`config.mk`:
```
export PLATFORM = ihp-sg13g2
export DESIGN_NAME = updown_tick_counter_flat
export DESIGN_NICKNAME = d
export VERILOG_FILES = /design/src/rtl/updown_tick_counter_if.sv /design/src/rtl/updown_tick_counter.sv /design/src/flat_wrapper.sv
export SDC_FILE = /design/constraint.sdc
export NUM_CORES = 1
export LEC_CHECK = 0
export BUFFER_PORTS_ARGS = -buffer_cell sg13g2_buf_2
export CAP_MARGIN = 30
export CORE_MARGIN = 24
export CORE_UTILIZATION = 60
export CTS_BUF_LIST = sg13g2_buf_8
export DETAILED_ROUTE_END_ITERATION = 6
export PLACE_DENSITY = 0.83
export SETUP_SLACK_MARGIN = 0.05
export SLEW_MARGIN = 20
export SYNTH_ARGS = -nofsm -noshare
export SYNTH_HDL_FRONTEND = slang
export SYNTH_SLANG_ARGS = --single-unit
```
`constraint.sdc`:
```
create_clock -name clk -period 1.6 [get_ports clk]
set_input_delay 0.08 -clock clk [delete_from_list [all_inputs] [get_ports clk]]
set_output_delay 0.08 -clock clk [all_outputs]
set_load 0.05 [all_outputs]
```
`src/rtl/updown_tick_counter_if.sv`:
```
// Signal bundle between the up/down tick counter and its surroundings:
// switch/load/enable controls in, count and status pulses out.
interface updown_tick_counter_if #(
   parameter int WIDTH = 8
) ();
   logic             en;
   logic             UD;
   logic             load;
   logic [WIDTH-1:0] din;
   logic [WIDTH-1:0] q;
   logic             tick;
   logic             tc;
   logic             dir;

   modport master (
      output en, UD, load, din,
      input  q, tick, tc, dir
   );

   modport slave (
      input  en, UD, load, din,
      output q, tick, tc, dir
   );
endinterface

```
`src/rtl/updown_tick_counter.sv`:
```
// Parametrised up/down counter advanced by a prescaled tick, with a
// debounced direction switch, synchronous load and wrap/saturate limits.
module updown_tick_counter #(
   parameter int WIDTH      = 8,
   parameter int MAX        = 255,
   parameter int CLK_HZ     = 50_000_000,
   parameter int TICK_HZ    = 1,
   parameter bit SAT        = 1'b0,
   parameter int DEB_CYCLES = 1_000_000
) (
   input logic                  clk,
   input logic                  reset,
   updown_tick_counter_if.slave bus
);

   localparam int DIV = CLK_HZ / TICK_HZ;
   localparam int PW  = (DIV > 1) ? $clog2(DIV) : 1;
   localparam int DCW = $clog2(DEB_CYCLES + 1);

   localparam logic [PW-1:0]    PRE_LAST = PW'(DIV - 1);
   localparam logic [DCW-1:0]   DEB_LAST = DCW'(DEB_CYCLES - 1);
   localparam logic [WIDTH-1:0] Q_MAX    = WIDTH'(MAX);

   typedef enum logic {
      STABLE   = 1'b0,
      CHANGING = 1'b1
   } deb_state_t;

   logic [PW-1:0]    pre;
   logic             tick_event;
   logic             tick_q;

   logic             s_meta;
   logic             s_sync;

   deb_state_t       deb_state, deb_state_nxt;
   logic [DCW-1:0]   deb_cnt, deb_cnt_nxt;
   logic             dir_q, dir_nxt;

   logic [WIDTH-1:0] q, q_nxt;
   logic             tc_q, tc_nxt;

   // ---------------------------------------------------------------
   // Prescaler: phase is held while disabled, so a pause only stretches
   // the current period.
   // ---------------------------------------------------------------
   assign tick_event = bus.en && (pre == PRE_LAST);

   // NOTE: sequential state uses non-blocking assignments so every flop
   // samples the pre-edge value of its neighbours, independent of order.
   always_ff @(posedge clk or posedge reset) begin
      if (reset) begin
         pre    <= '0;
         tick_q <= 1'b0;
      end else begin
         tick_q <= tick_event;
         if (tick_event) begin
            pre <= '0;
         end else if (bus.en) begin
            pre <= pre + 1'b1;
         end
      end
   end

   // Two-flop synchroniser for the asynchronous direction switch.
   always_ff @(posedge clk or posedge reset) begin
      if (reset) begin
         s_meta <= 1'b0;
         s_sync <= 1'b0;
      end else begin
         s_meta <= bus.UD;
         s_sync <= s_meta;
      end
   end

   // ---------------------------------------------------------------
   // Debouncer: dir follows s only after s has differed from it for
   // DEB_CYCLES consecutive clocks.
   // ---------------------------------------------------------------
   always_ff @(posedge clk or posedge reset) begin
      if (reset) begin
         deb_state <= STABLE;
         deb_cnt   <= '0;
         dir_q     <= 1'b0;
      end else begin
         deb_state <= deb_state_nxt;
         deb_cnt   <= deb_cnt_nxt;
         dir_q     <= dir_nxt;
      end
   end

   // NOTE: every output of a combinational block gets a default first;
   // a path that leaves one unassigned would infer a latch.
   always_comb begin
      deb_state_nxt = deb_state;
      deb_cnt_nxt   = deb_cnt;
      dir_nxt       = dir_q;
      case (deb_state)
         STABLE: begin
            deb_cnt_nxt = '0;
            if (s_sync != dir_q) begin
               if (deb_cnt == DEB_LAST) begin
                  dir_nxt = s_sync;
               end else begin
                  deb_cnt_nxt   = deb_cnt + 1'b1;
                  deb_state_nxt = CHANGING;
               end
            end
         end
         CHANGING: begin
            if (s_sync == dir_q) begin
               deb_cnt_nxt   = '0;
               deb_state_nxt = STABLE;
            end else if (deb_cnt == DEB_LAST) begin
               dir_nxt       = s_sync;
               deb_cnt_nxt   = '0;
               deb_state_nxt = STABLE;
            end else begin
               deb_cnt_nxt = deb_cnt + 1'b1;
            end
         end
         default: begin
            deb_cnt_nxt   = '0;
            deb_state_nxt = STABLE;
         end
      endcase
   end

   // ---------------------------------------------------------------
   // Count update: load beats tick; limits compare against MAX only.
   // The registered dir is used, so a dir change coinciding with a tick
   // applies from the following tick.
   // ---------------------------------------------------------------
   always_comb begin
      q_nxt  = q;
      tc_nxt = 1'b0;
      if (bus.load) begin
         q_nxt = (bus.din > Q_MAX) ? Q_MAX : bus.din;
      end else if (tick_event) begin
         if (dir_q) begin
            if (q < Q_MAX) begin
               q_nxt = q + 1'b1;
            end else begin
               tc_nxt = 1'b1;
               q_nxt  = SAT ? Q_MAX : '0;
            end
         end else begin
            if (q != '0) begin
               q_nxt = q - 1'b1;
            end else begin
               tc_nxt = 1'b1;
               q_nxt  = SAT ? '0 : Q_MAX;
            end
         end
      end
   end

   always_ff @(posedge clk or posedge reset) begin
      if (reset) begin
         q    <= '0;
         tc_q <= 1'b0;
      end else begin
         q    <= q_nxt;
         tc_q <= tc_nxt;
      end
   end

   assign bus.q    = q;
   assign bus.tick = tick_q;
   assign bus.tc   = tc_q;
   assign bus.dir  = dir_q;

endmodule

```
`src/flat_wrapper.sv`:
```
// flat-port wrapper written by rule: the top's interface ports become plain ports
module updown_tick_counter_flat 
#(
   parameter int WIDTH      = 8,
   parameter int MAX        = 255,
   parameter int CLK_HZ     = 50_000_000,
   parameter int TICK_HZ    = 1,
   parameter bit SAT        = 1'b0,
   parameter int DEB_CYCLES = 1_000_000
)
  (clk, reset, bus_en, bus_UD, bus_load, bus_din, bus_q, bus_tick, bus_tc, bus_dir);
  updown_tick_counter_if #(.WIDTH(WIDTH)) bus_i ();
  input logic clk;
  input logic reset;
  input wire logic [$bits(bus_i.en)-1:0] bus_en;
  input wire logic [$bits(bus_i.UD)-1:0] bus_UD;
  input wire logic [$bits(bus_i.load)-1:0] bus_load;
  input wire logic [$bits(bus_i.din)-1:0] bus_din;
  output wire logic [$bits(bus_i.q)-1:0] bus_q;
  output wire logic [$bits(bus_i.tick)-1:0] bus_tick;
  output wire logic [$bits(bus_i.tc)-1:0] bus_tc;
  output wire logic [$bits(bus_i.dir)-1:0] bus_dir;
  assign bus_i.en = bus_en;
  assign bus_i.UD = bus_UD;
  assign bus_i.load = bus_load;
  assign bus_i.din = bus_din;
  assign bus_q = bus_i.q;
  assign bus_tick = bus_i.tick;
  assign bus_tc = bus_i.tc;
  assign bus_dir = bus_i.dir;
  updown_tick_counter #(.WIDTH(WIDTH), .MAX(MAX), .CLK_HZ(CLK_HZ), .TICK_HZ(TICK_HZ), .SAT(SAT), .DEB_CYCLES(DEB_CYCLES)) u_core (.clk(clk), .reset(reset), .bus(bus_i));
endmodule
```
== Word level (Yosys, flattened, before mapping) ==
Index checks and enable logic that the tools add are counted.
W data, S select, Z words.

* Bits in registers: 60
* Bits of input ports: 13
* Output and inout bits: 11
* Logic and storage cells: 50

* $add $sub $neg: 4
* $lt $le $gt $ge: 1
* Equal/unequal tests: 6
* Multiplexer cells: 24
* Bitwise gates (word level): 1
* Reduce and logical (&&, ||, !) cells: 5

{| class="wikitable"
|+ Operators by type and width
! operator !! number
|-
| $mux W20 || 3
|-
| $mux W26 || 2
|-
| $mux W8 || 5
|-
| $pmux W20 S2 || 1
|-
| $add A26 B1 Y26 const B || 1
|-
| $eq A26 B26 Y1 const B || 1
|-
| $add A20 B1 Y20 const B || 1
|-
| $eq A20 B20 Y1 const B || 1
|-
| $mux W1 || 11
|-
| $add A8 B1 Y8 const B || 1
|-
| $lt A8 B8 Y1 const B || 1
|-
| $reduce_bool A8 Y1 || 1
|-
| $sub A8 B1 Y8 const B || 1
|-
| $pmux W1 S2 || 2
|-
| $reduce_bool A2 Y1 || 2
|-
| $ne A2 B1 Y1 const B || 1
|-
| $ne A2 B2 Y1 const B || 1
|-
| $reduce_and A2 Y1 || 1
|-
| $eq A1 B1 Y1 || 1
|-
| $logic_and A1 B1 Y1 || 1
|-
| $ne A1 B1 Y1 || 1
|-
| $not A1 Y1 || 1
|}

== Depth between registers and ports, before layout ==
Gate-level depths: netlist of run 1.

* Depth after elaboration: 5
* Gate-level depth with buffers: 6
* Mapped depth without buffers: 5

== Worst setup path before layout of run 1 ==
OpenSTA, ideal clock, no wires.

* Kind: register to register
* Start: register u_core.q[0], in the netlist u_core.bus.q[0]
* End: register u_core.q[6], in the netlist u_core.bus.q[6]
* Setup time: 118 ps
* Arrival: 1170 ps
* Required time: 1482 ps
* Path slack: 312 ps
* Stages on the path, launching flop included: 6
* Buffers on the path: 0
* Clock period less this slack: 1288 ps
* Cells stage by stage: dfrbpq_1 nor4_1 a22oi_1 nor4_1 xor2_1 mux2_1

* Word-level cells in the longest chain between the ends: 5
* Elaborated cells on any way between the ends: 9
* Classes of those cells: 2 x add/sub; 1 x order compare; 5 x mux; 1 x reduce/logical

{| class="wikitable"
|+ RTL lines
! what !! line !! text
|-
| start, declared || updown_tick_counter.sv:40 || <nowiki>logic [WIDTH-1:0] q, q_nxt;</nowiki>
|-
| start signal, assigned || updown_tick_counter.sv:163 || <nowiki>q <= q_nxt;</nowiki>
|-
| $sub A8 B1 Y8 (tied with other cells) || updown_tick_counter.sv:149 || <nowiki>q_nxt = q - 1'b1;</nowiki>
|-
| $mux W8, on equally long branches || updown_tick_counter.sv:148, updown_tick_counter.sv:141 ||
|-
| $mux W8 (*) || updown_tick_counter.sv:140 || <nowiki>if (dir_q) begin</nowiki>
|-
| $mux W8 (*) || updown_tick_counter.sv:139 || <nowiki>end else if (tick_event) begin</nowiki>
|-
| $mux W8 (*) || updown_tick_counter.sv:137 || <nowiki>if (bus.load) begin</nowiki>
|}

Every way passes the cells marked *; elsewhere a longest branch is shown, timed or not. The select of a mux whose other input is x is not followed.
A chain may end at the register's enable or synchronous reset.

== Worst setup path after layout of run 1 ==
* Start: register u_core.pre[3]
* End: register u_core.q[4], in the netlist u_core.bus.q[4]

* Word-level cells in the longest chain between the ends: 3

{| class="wikitable"
|+ RTL lines
! what !! line !! text
|-
| start, declared || updown_tick_counter.sv:29 || <nowiki>logic [PW-1:0] pre;</nowiki>
|-
| start signal, assigned || updown_tick_counter.sv:60 || <nowiki>pre <= pre + 1'b1;</nowiki>
|-
| $eq A26 B26 Y1 || updown_tick_counter.sv:47 || <nowiki>assign tick_event = bus.en && (pre == PRE_LAST);</nowiki>
|-
| $logic_and A1 B1 Y1 || updown_tick_counter.sv:47 ||
|-
| $reduce_bool A2 Y1 (no line) || n/a ||
|}

Every way passes these cells.

==> metrics, run 1 <==
Syn. warnings 1; # IOs 24; DRC Markers 0; min-delay src bus_din[3]; share of layout cells above drive strength 1 13.92%; Die Span Y 142.5 um; xor/xnor share of the synthesized area a little over an eighth; post-synthesis mux area share approximately 1.7%; Hold Path End u_core.bus.q[3]; post-synthesis cell type count 28; simple-gate area share of the yosys netlist a little over a quarter; Area Overhead vs Synth 14.12%; Syn Nets slightly above 300; Final setup viols 0; drt total wl 8778 um; Detailed Place HPWL just over 6000 um; remaining antenna violation count 0; HP Class input pin to register; leakage about 190 nW; critical path, cell by cell nand4_1 -> or2_1 -> nor4_2 -> nor3_1 -> or4_1; f_max between 600 and 700 MHz; max-slew violations 0; port bufs 23; Critical R2R Capture u_core.bus.q[4]; Worst-Skew Late Latency ~0.22 ns; Root Buffer buf_8; Multi-input gate area approximately 2300 sq um; Tightest Pin Transition roughly 0.40 ns; Compound-Gate Fraction of Synth Area around 2.6%; Flop pwr share about 61%; Post-Synthesis Mean Instance Area 18.36 sq um; Initial DRT Pass Iterations 4; CTS tree built; worst stage delay on the critical path 0.27 ns; maximum vdd ir drop ~4.3 mV; # diodes 0; Clock Tree Buf Depth 2; share of the synthesized area in the top cell type between 50% and 60%; Synth Instances 292; top-count cell post-synth dfrbpq_1; Net Sw Frac ~17%; Worst EP arrival 1.54 ns; setup_tns 0 ns; CP max stage cell or2_1; gr busiest metal Metal2; FF+latch count, synth 59; final hold violations 0; die area 20310 sq um; number of well taps 0; per-cell routed wire length around 25 um; RSZ-0062 raised after global routing false; Int Pwr between 3 and 4 mW; Die X between 100 and 150 um; post-synth top area cell dfrbpq_1; largest family of logic cells by synthesized area simple AND/OR/NAND/NOR gates; Netlist Area Pre-Place ~5400 sq um; DRT iter0 DRCs between 200 and 250; CP Launch Type register; vias in the first global route roughly 2.3k; Rel. slew slack between 80 and 90%; initial antenna violation count 0; register area share after synthesis 53.93%; R2R Path Start u_core.pre[3]; clock sink count a little under 60; Placement Rows 24; Logic pwr share around 5.8%; R2R cell count 5; Tmin final ~1.4 ns; worst hold path depth 3; WP data required roughly 1.7 ns; post-CTS sizing 0; via/cell ratio 6.545; total design power 3.622 mW; Synth Flop Type dfrbpq_1; global-route wire length before repair 14070 um; largest net degree at the start of global routing 17; H-tree Lvls 4; DR vias about 2.3k; GRT Metal3 Usage 9.531%; critical path fanouts, max 8; core box area approximately 8500 sq um; max-fanout violation count 1; Reg clk slew, reported paths 0.03 ns; storage element area slightly below 3000 sq um; grt total ovfl 0; FILL cells roughly 380; critical path type register to register; Net count, final approximately 360; Worst Skew approximately 0.0017 ns; sw power just over 0.6 mW; GR Util Metal4 0.1848%; synth top area cells dfrbpq_1 (54%), xor2_1 (6.8%), xnor2_1 (6.5%), nor2_1 (4.6%), nand4_1 (4.3%); power share of the clock group around a third; GR Util Metal2 16.06%; pwr dens around 590 nW/um^2; reg-to-reg slack, setup 0.16 ns; Placer Congestion around 0.47; Starting Density a little over three fifths; gr usage total roughly 6.2%; failing checks max-fanout violations; max-cap viol count 0; clock buffer count from CTS 17; CP endpoint kind register; outcome finished with violations; Post-synth top cells dfrbpq_1 (59), nor2_1 (34), xor2_1 (25); Tcrit/Tclk final between 90% and 100%
==> cells by family (layout without fill, tap and decap cells) <==
| logic type | Yosys count | count (layout) |
|---|---|---|
| compound gates | 15 | 15 |
| buf+inv | 19 | 79 |
| mux | 5 | 5 |
| xor+xnor | 49 | 49 |
| flops | 59 | 59 |
| simple gates | 145 | 145 |
==> area by class of cell <==
type | count | area share [%]
sequential | 59 | 47.26
multi-input combinational | 214 | 38.30
clock buffer | 17 | 6.556
timing repair buffer | 46 | 6.467
inverter | 11 | 0.9789
clock inverter | 5 | 0.4450
==> routing by layer <==
layer | share of wire (%) | wire length (um)
Metal5 | 0 | 0
Metal2 | 53 | 4689
Metal4 | 4.7 | 411
Metal3 | 42 | 3678
==> cells in the final DEF (no fill, tap or decap), types with 11 or more instances in the layout <==
cell and count:
buf_1 19, buf_2 25, buf_8 17, dfrbpq_1 59, inv_1 16, nand2_1 19
nand3_1 15, nand4_1 21, nor2_1 34, nor4_1 14, o21ai_1 11, xnor2_1 24
xor2_1 25
==> power by group through the flow <==
stage               clock [mW]  sequential [mW]  combinational, mW
floorplan                    0             2.24              0.113
detailed placement           0             2.23              0.206
finish                    1.20             2.21              0.209
CTS                       1.22             2.21              0.213
global placement             0             2.21              0.204
global route              1.28             2.22              0.231
==> worst max path at each step <==
stage | startpoint | to | slack, ns
2_1_floorplan | reset | u_core.bus.dir | 0.28
3_3_place_gp | u_core.pre[12] | u_core.pre[13] | 0.20
3_5_place_dp | u_core.pre[12] | u_core.pre[14] | 0.17
4_1_cts | u_core.pre[12] | u_core.pre[14] | 0.16
5_1_grt | u_core.pre[3] | u_core.pre[20] | 0.06
6_report | u_core.pre[3] | u_core.bus.q[4] | 0.16
==> worst max-delay path, delay by kind of cell, from the launching register on <==
kind / cells / cell delay [ns]
AND/OR/NAND/NOR: 5 / 1.09
flip-flops: 1 / 0.23
==> state kept, by name (all words and copies together), names as in the netlist <==
name,cells
u_core.bus.tc,1
u_core.bus.q,8
u_core.bus.dir,1
u_core.bus.tick,1
u_core.deb_cnt,20
u_core.s_sync,1
u_core.pre,26
u_core.s_meta,1
==> per-stage QoR <==
| step | setup slack [ns] | instances | cell area, sq um | hold slack (ns) | util, % |
|---|---|---|---|---|---|
| 2_1_floorplan | 0.2773 | 292 | 5360 | 0.1122 | - |
| 4_1_cts | 0.1588 | 351 | 6102 | 0.01589 | 71.49 |
| 5_1_grt | 0.05813 | 352 | 6116 | 0.01082 | 71.66 |
| 3_3_place_gp | 0.2047 | 328 | 5657 | 0.1727 | 66.28 |
| 6_report | 0.1551 | 352 | 6116 | 0.02801 | 71.66 |
| 3_5_place_dp | 0.1660 | 328 | 5657 | 0.1721 | 66.28 |
==> repair_timing <==
action	CTS	global route
endpoints found under the setup margin	0	3
setup buffers	0	1
endpoints found under the hold margin	1	0
hold buffers	1	0
Power figures use the tool's default switching activity.
==> run 2: changes to the inputs <==
--- a/config.mk
+++ b/config.mk
@@ -7,11 +7,13 @@
 export LEC_CHECK = 0
 export BUFFER_PORTS_ARGS = -buffer_cell sg13g2_buf_2
 export CAP_MARGIN = 30
+export CELL_PAD_IN_SITES_DETAIL_PLACEMENT = 1
+export CELL_PAD_IN_SITES_GLOBAL_PLACEMENT = 2
 export CORE_MARGIN = 24
-export CORE_UTILIZATION = 60
+export CORE_UTILIZATION = 42
 export CTS_BUF_LIST = sg13g2_buf_8
 export DETAILED_ROUTE_END_ITERATION = 6
-export PLACE_DENSITY = 0.83
+export PLACE_DENSITY_LB_ADDON = 0.1
 export SETUP_SLACK_MARGIN = 0.05
 export SLEW_MARGIN = 20
 export SYNTH_ARGS = -nofsm -noshare
==> run 2 against run 1 <==
Net effect: critical path type unchanged; largest power group unchanged; largest cell class unchanged; clock power about the same; final area rose by 0.24%; wire length rose by 1.3%; total power is essentially flat; clock skew rose by 0.0021 ns; sequential share of layout area is 0.11 points lower; hold slack worse by 0.0091 ns; the run still ends with max-fanout violations unresolved; maximum frequency increased by 4.2%; global-route usage is 1.1 points lower; sequential power is essentially flat; setup slack improved by 0.058 ns.
==> metrics, run 2 (same netlist as run 1, synthesis figures left out) <==
critical path fanouts, max 8; remaining antenna violation count 0; Metal2 WL about 4700 um; max-fanout violation count 1; leakage 393.7 nW; f_max 721.2 MHz; DRC Markers 0; Logic pwr share under 10%; worst stage delay on the critical path approximately 0.27 ns; clock sink count 59; initial antenna violation count 0; Int Pwr 3.003 mW; Detailed Place HPWL ~6700 um; power share of the clock group 33.4%; Metal4 Routed Length between 90 and 100 um; Final setup viols 0; Tightest Pin Transition between 0.3 and 0.4 ns; core box area about 12000 sq um; DRT iter0 DRCs around 90; Reg clk slew, reported paths approximately 0.030 ns; Worst-Skew Late Latency roughly 0.22 ns; pre-CTS setup slack about 0.19 ns; CP Launch Type register; grt total ovfl 0; share of layout cells above drive strength 1 13.52%; number of flip-flops in the largest register 26; CP endpoint u_core.bus.q[4]; failing checks max-fanout violations; CP delay by family, top simple AND/OR/NAND/NOR gates; Clock Tree Buf Depth 2; Starting Density 43.35%; Largest regs u_core.pre: 26 flops, u_core.deb_cnt: 20 flops, u_core.bus.q: 8 flops; setup_tns 0 ns; HP Class input pin to register; WP data required between 1.5 and 2 ns; Flop pwr share about three fifths; Placer Congestion 0.4890; vias in the first global route approximately 2.4k; register name with the most flops u_core.pre; storage element area between 2000 and 3000 sq um; Tcrit/Tclk final between 80% and 90%; maximum vdd ir drop around 6.8 mV; WP buf/inv 0; final hold violations 0; per-cell routed wire length about 25 um; Worst Setup Slack, final roughly 0.21 ns; RSZ-0062 raised after global routing false; Area Overhead vs Synth 14.39%; port bufs 23; R2R cell count 5; FILL cells between 700 and 800; max-cap viol count 0; via/cell ratio ~6.2; Final Util between 40% and 50%; sw power 0.6227 mW; Final Cell Area 6131 sq um; critical path type register to register; CP endpoint kind register; most frequent cells in the layout dfrbpq_1 (59), nor2_1 (34), xor2_1 (25), buf_2 (25), xnor2_1 (24); Placed Area ~5700 sq um; worst setup path startpoint u_core.pre[3]; DR vias ~2.2k; Net count, final roughly 370; Die Span Y roughly 160 um; total design power around 3.6 mW; Worst EP arrival roughly 1.5 ns; largest net degree at the start of global routing 17; critical path, cell by cell nand4_1 -> or2_1 -> nor4_2 -> and4_1 -> or4_1; R2R Path Start u_core.pre[3]; Metal3 wire length about 4100 um; CP max stage cell or2_1; max-slew violations 0; Initial DRT Pass Iterations 4; drt total wl 8893 um; clock buffer count from CTS 17; die area approximately 26000 sq um; Tmin final between 1 and 1.5 ns; Critical R2R Capture u_core.bus.q[4]; reg-to-reg slack, setup 0.21 ns; Rel. slew slack around 86%; CTS tree built; Placement Rows 29; Root Buffer buf_8; WP depth 5; setup bufs post-CTS 0; outcome finished with violations; # diodes 0; commonest non-fill, non-tap cell in the layout dfrbpq_1; Die X between 150 and 200 um; Worst Skew around 0.0038 ns; global-route wire length before repair around 15000 um; pwr dens around 590 nW/um^2; Net Sw Frac between 10% and 20%; Post-Place Cells 332; H-tree Lvls 4; top sig layer Metal4; Non-Filler Instances 355; gr usage total 5.111%; Min Hold Slack roughly 0.019 ns; # IOs 24; Multi-input gate area roughly 2300 sq um; number of well taps 0
run 2: cell count changes in the layout (fill, tap and decap cells not counted), sizes merged:
cell,change
buf,+3
run 2: what timing repair did:
item	in CTS	in global routing
hold buffers	1	0
endpoints found under the hold margin	1	0
gates resized for setup	0	0
endpoints found under the setup margin	0	0
run 2: worst register-to-register path: stages (launching register included):
cell and delay (ns):
dfrbpq_1 0.23, nand4_1 0.22, or2_1 0.27, nor4_2 0.27, and4_1 0.21, or4_1 0.09
run 2: layout make-up:
| cell class | instances | area share, % |
|---|---|---|
| Sequential cell | 59 | 47.14 |
| Multi-Input combinational cell | 214 | 38.21 |
| Timing Repair Buffer | 49 | 6.688 |
| Clock buffer | 17 | 6.540 |
| Inverter | 11 | 0.9766 |
| Clock inverter | 5 | 0.4439 |
run 2: worst min path at each step:
stage	start	end	slack (ns)	cells past startpoint
final	bus_din[5]	u_core.bus.q[5]	0.02	3
after global placement	bus_UD	u_core.s_meta	0.18	1
after CTS	bus_din[5]	u_core.bus.q[5]	0.009	3
after detailed placement	bus_UD	u_core.s_meta	0.18	1
after floorplan	bus_UD	u_core.s_meta	0.11	0
after global routing	bus_din[5]	u_core.bus.q[5]	0.0001	3
run 2: power groups by stage:
| stage | clock (mW) | sequential (mW) | combinational, mW |
|---|---|---|---|
| floorplan | 0 | 2.24 | 0.113 |
| global placement | 0 | 2.22 | 0.206 |
| detailed placement | 0 | 2.23 | 0.206 |
| CTS | 1.24 | 2.21 | 0.212 |
| global route | 1.31 | 2.22 | 0.232 |
| finish | 1.21 | 2.21 | 0.206 |
run 2: metal layers:
metal	vias to the layer above	global-route usage, %
Metal2	992	12.71
Metal3	21	8.223
Metal1	1199	-
Metal5	-	0
Metal4	0	0
==> run 3: changes to the inputs <==
--- a/config.mk
+++ b/config.mk
@@ -5,12 +5,13 @@
 export SDC_FILE = /design/constraint.sdc
 export NUM_CORES = 1
 export LEC_CHECK = 0
+export ABC_AREA = 1
 export BUFFER_PORTS_ARGS = -buffer_cell sg13g2_buf_2
 export CAP_MARGIN = 30
 export CELL_PAD_IN_SITES_DETAIL_PLACEMENT = 1
 export CELL_PAD_IN_SITES_GLOBAL_PLACEMENT = 2
 export CORE_MARGIN = 24
-export CORE_UTILIZATION = 42
+export CORE_UTILIZATION = 40
 export CTS_BUF_LIST = sg13g2_buf_8
 export DETAILED_ROUTE_END_ITERATION = 6
 export PLACE_DENSITY_LB_ADDON = 0.1
==> run 3 against run 2 <==
Net effect: maximum frequency fell by 4.7%; critical path type unchanged; the run still ends with max-fanout violations unresolved; wire length rose by 0.94%; count of clock-buffer cells in the layout stayed put; cell count is 15% higher; largest cell class unchanged.
==> metrics, run 3 <==
CP Launch Type register; Syn Nets between 300 and 400; Synth Flop Type dfrbpq_1; Worst-Skew Late Latency 0.22 ns; Netlist Area Pre-Place between 5000 and 6000 sq um; pwr dens ~600 nW/um^2; Post-synth top cells dfrbpq_1 (59), inv_1 (58), nor2_1 (56); Net count, final 417; die area 26040 sq um; Die X between 150 and 200 um; Metal4 Routed Length about 52 um; global-route wire length before repair 14940 um; Min Hold Slack ~0.035 ns; grt total ovfl 0; FF+latch count, synth 59; Final Util approximately half; outcome finished with violations; Synth Instances roughly 330; max-cap viol count 0; Detailed Place HPWL between 6000 and 7000 um; number of well taps 0; Multi-input gate area approximately 2000 sq um; critical path type register to register; Reg clk slew, reported paths 0.03 ns; Initial DRT Pass Iterations 4; initial antenna violation count 0; Clock Tree Buf Depth 2; Tcrit/Tclk final about nine tenths; largest net degree at the start of global routing 17; Largest regs u_core.pre: 26 flops, u_core.deb_cnt: 20 flops, u_core.bus.q: 8 flops; via/cell ratio 5.595; Root Buffer buf_8; storage element area 2901 sq um; Die Span Y about 160 um; register area share after synthesis between 50% and 60%; remaining antenna violation count 0; top-count cell post-synth dfrbpq_1; clock buffer count from CTS 17; per-cell routed wire length around 22 um; gr usage total between 5 and 6%; Placement Rows 29; Rel. slew slack 89.72%; maximum vdd ir drop ~29 mV; final hold violations 0; Tightest Pin Transition approximately 0.26 ns; register name with the most flops u_core.pre; critical path fanouts, max 5; Worst Setup Slack, final 0.1443 ns; f_max between 600 and 700 MHz; CTS tree built; port bufs 23; HP Class input pin to register; # diodes 0; core box area 12420 sq um; vias in the first global route 2487; Final setup viols 0; reg-to-reg slack, setup roughly 0.14 ns; most frequent cells in the layout inv_1 (59), dfrbpq_1 (53), nor2_1 (50); clock sink count just under 60; commonest non-fill, non-tap cell in the layout inv_1; Metal3 wire length 3976 um; DRC Markers 0; total design power ~3.7 mW; share of the synthesized area in the top cell type between 50% and 60%; FILL cells between 800 and 900; Area Overhead vs Synth 19.02%; Tmin final ~1.5 ns; pre-CTS setup slack -0.02152 ns; DRT iter0 DRCs between 80 and 90; WP data required around 1.7 ns; Post-Synthesis Mean Instance Area 15.63 sq um; Syn. warnings 1; post-synth top area cell dfrbpq_1; number of flip-flops in the largest register 26; drt total wl approximately 9000 um; max-fanout violation count 1; synth top area cells dfrbpq_1 (56%), nor2_1 (7.9%), inv_1 (6.1%), nor3_1 (5.5%), nand2_1 (4.1%); post-synthesis cell type count 25; # IOs 24; failing checks max-fanout violations; CP endpoint kind register; Worst EP arrival approximately 1.6 ns; H-tree Lvls 4; DR vias about 2.3k; RSZ-0062 raised after global routing true; Placer Congestion 0.5018; Worst Skew approximately 0.0035 ns; share of layout cells above drive strength 1 approximately a fifth; Metal2 WL approximately 5000 um; leakage around 380 nW; Starting Density around two fifths; max-slew violations 0
[run 3: cell types whose count changed after synthesis, moves of 6 or more]
cell      before  now
inv_1         11   58
nor3_1         7   31
nor2_1        34   56
xor2_1        25    3
a21oi_1        2   17
nand4_1       21    6
xnor2_1       24   11
nor4_1        14    3
nand2_1       19   29
and4_1         7    0
and3_1         6    0
nand2b_1       0    6
[run 3: critical path: stages, from the launching register on]
cell and delay [ns]:
dfrbpq_2 0.19, nand2_2 0.07, nor3_2 0.09, nand4_1 0.15
nor3_2 0.11, nand3_1 0.12, nor3_2 0.10, nand3_1 0.12
nor3_2 0.16, and2_2 0.16, nor2_2 0.03, nor2_2 0.04
[run 3: worst paths after layout]
check	startpoint	end	depth (start not counted)
setup / recovery	u_core.deb_cnt[0]	u_core.deb_cnt[18]	11
min in group asynchronous	reset	u_core.bus.q[5]	2
hold reg to reg	u_core.s_meta	u_core.s_sync	0
setup reg to reg	u_core.deb_cnt[0]	u_core.deb_cnt[18]	11
max in group asynchronous	reset	u_core.pre[14]	4
hold / removal	bus_din[4]	u_core.bus.q[4]	3
[run 3: cell families after synthesis]
family / Yosys count / synth area share, %
AOI/OAI and AO/OA: 33 / 6.206
xor gates and xnor gates: 14 / 3.952
buffers and inverters: 63 / 7.057
DFF: 59 / 56.21
muxes: 1 / 0.3529
and+or+nand+nor: 159 / 26.22
[run 3: metrics by stage]
stage	area (sq um)	instances	setup TNS, ns
global route	6120	407	-0.02254
floorplan	5142	329	0
finish	6120	407	0
detailed placement	5521	375	-0.02152
CTS	5986	398	0
global placement	5521	375	0
[run 3: area by class of cell]
| cell class | count | area share, % |
|---|---|---|
| multi-input combinational | 207 | 31.90 |
| clock buffer | 17 | 6.552 |
| inverter | 59 | 5.574 |
| sequential | 59 | 47.41 |
| timing repair buffer | 60 | 8.123 |
| clock inverter | 5 | 0.4447 |
[run 3: what timing repair did]
item / 4_1_cts / 5_1_grt
setup buffers: 0 / 9
pin swaps: 0 / 2
hold buffers: 1 / 0
setup endpoints to repair: 17 / 24
gates resized for setup: 4 / 23
endpoints found under the hold margin: 1 / 0
[run 3: power breakdown]
group          switching (mW)  internal [mW]
clock                   0.433          0.780
sequential             0.0614           2.14
combinational           0.142          0.106
[run 3: metal layers]
layer | up-vias | part of all wire, % | GRT usage (%)
Metal2 | 1003 | 55 | 12.63
Metal3 | 12 | 44 | 7.959
Metal1 | 1262 | - | -
Metal5 | - | 0 | 0
Metal4 | 0 | 0.58 | 0
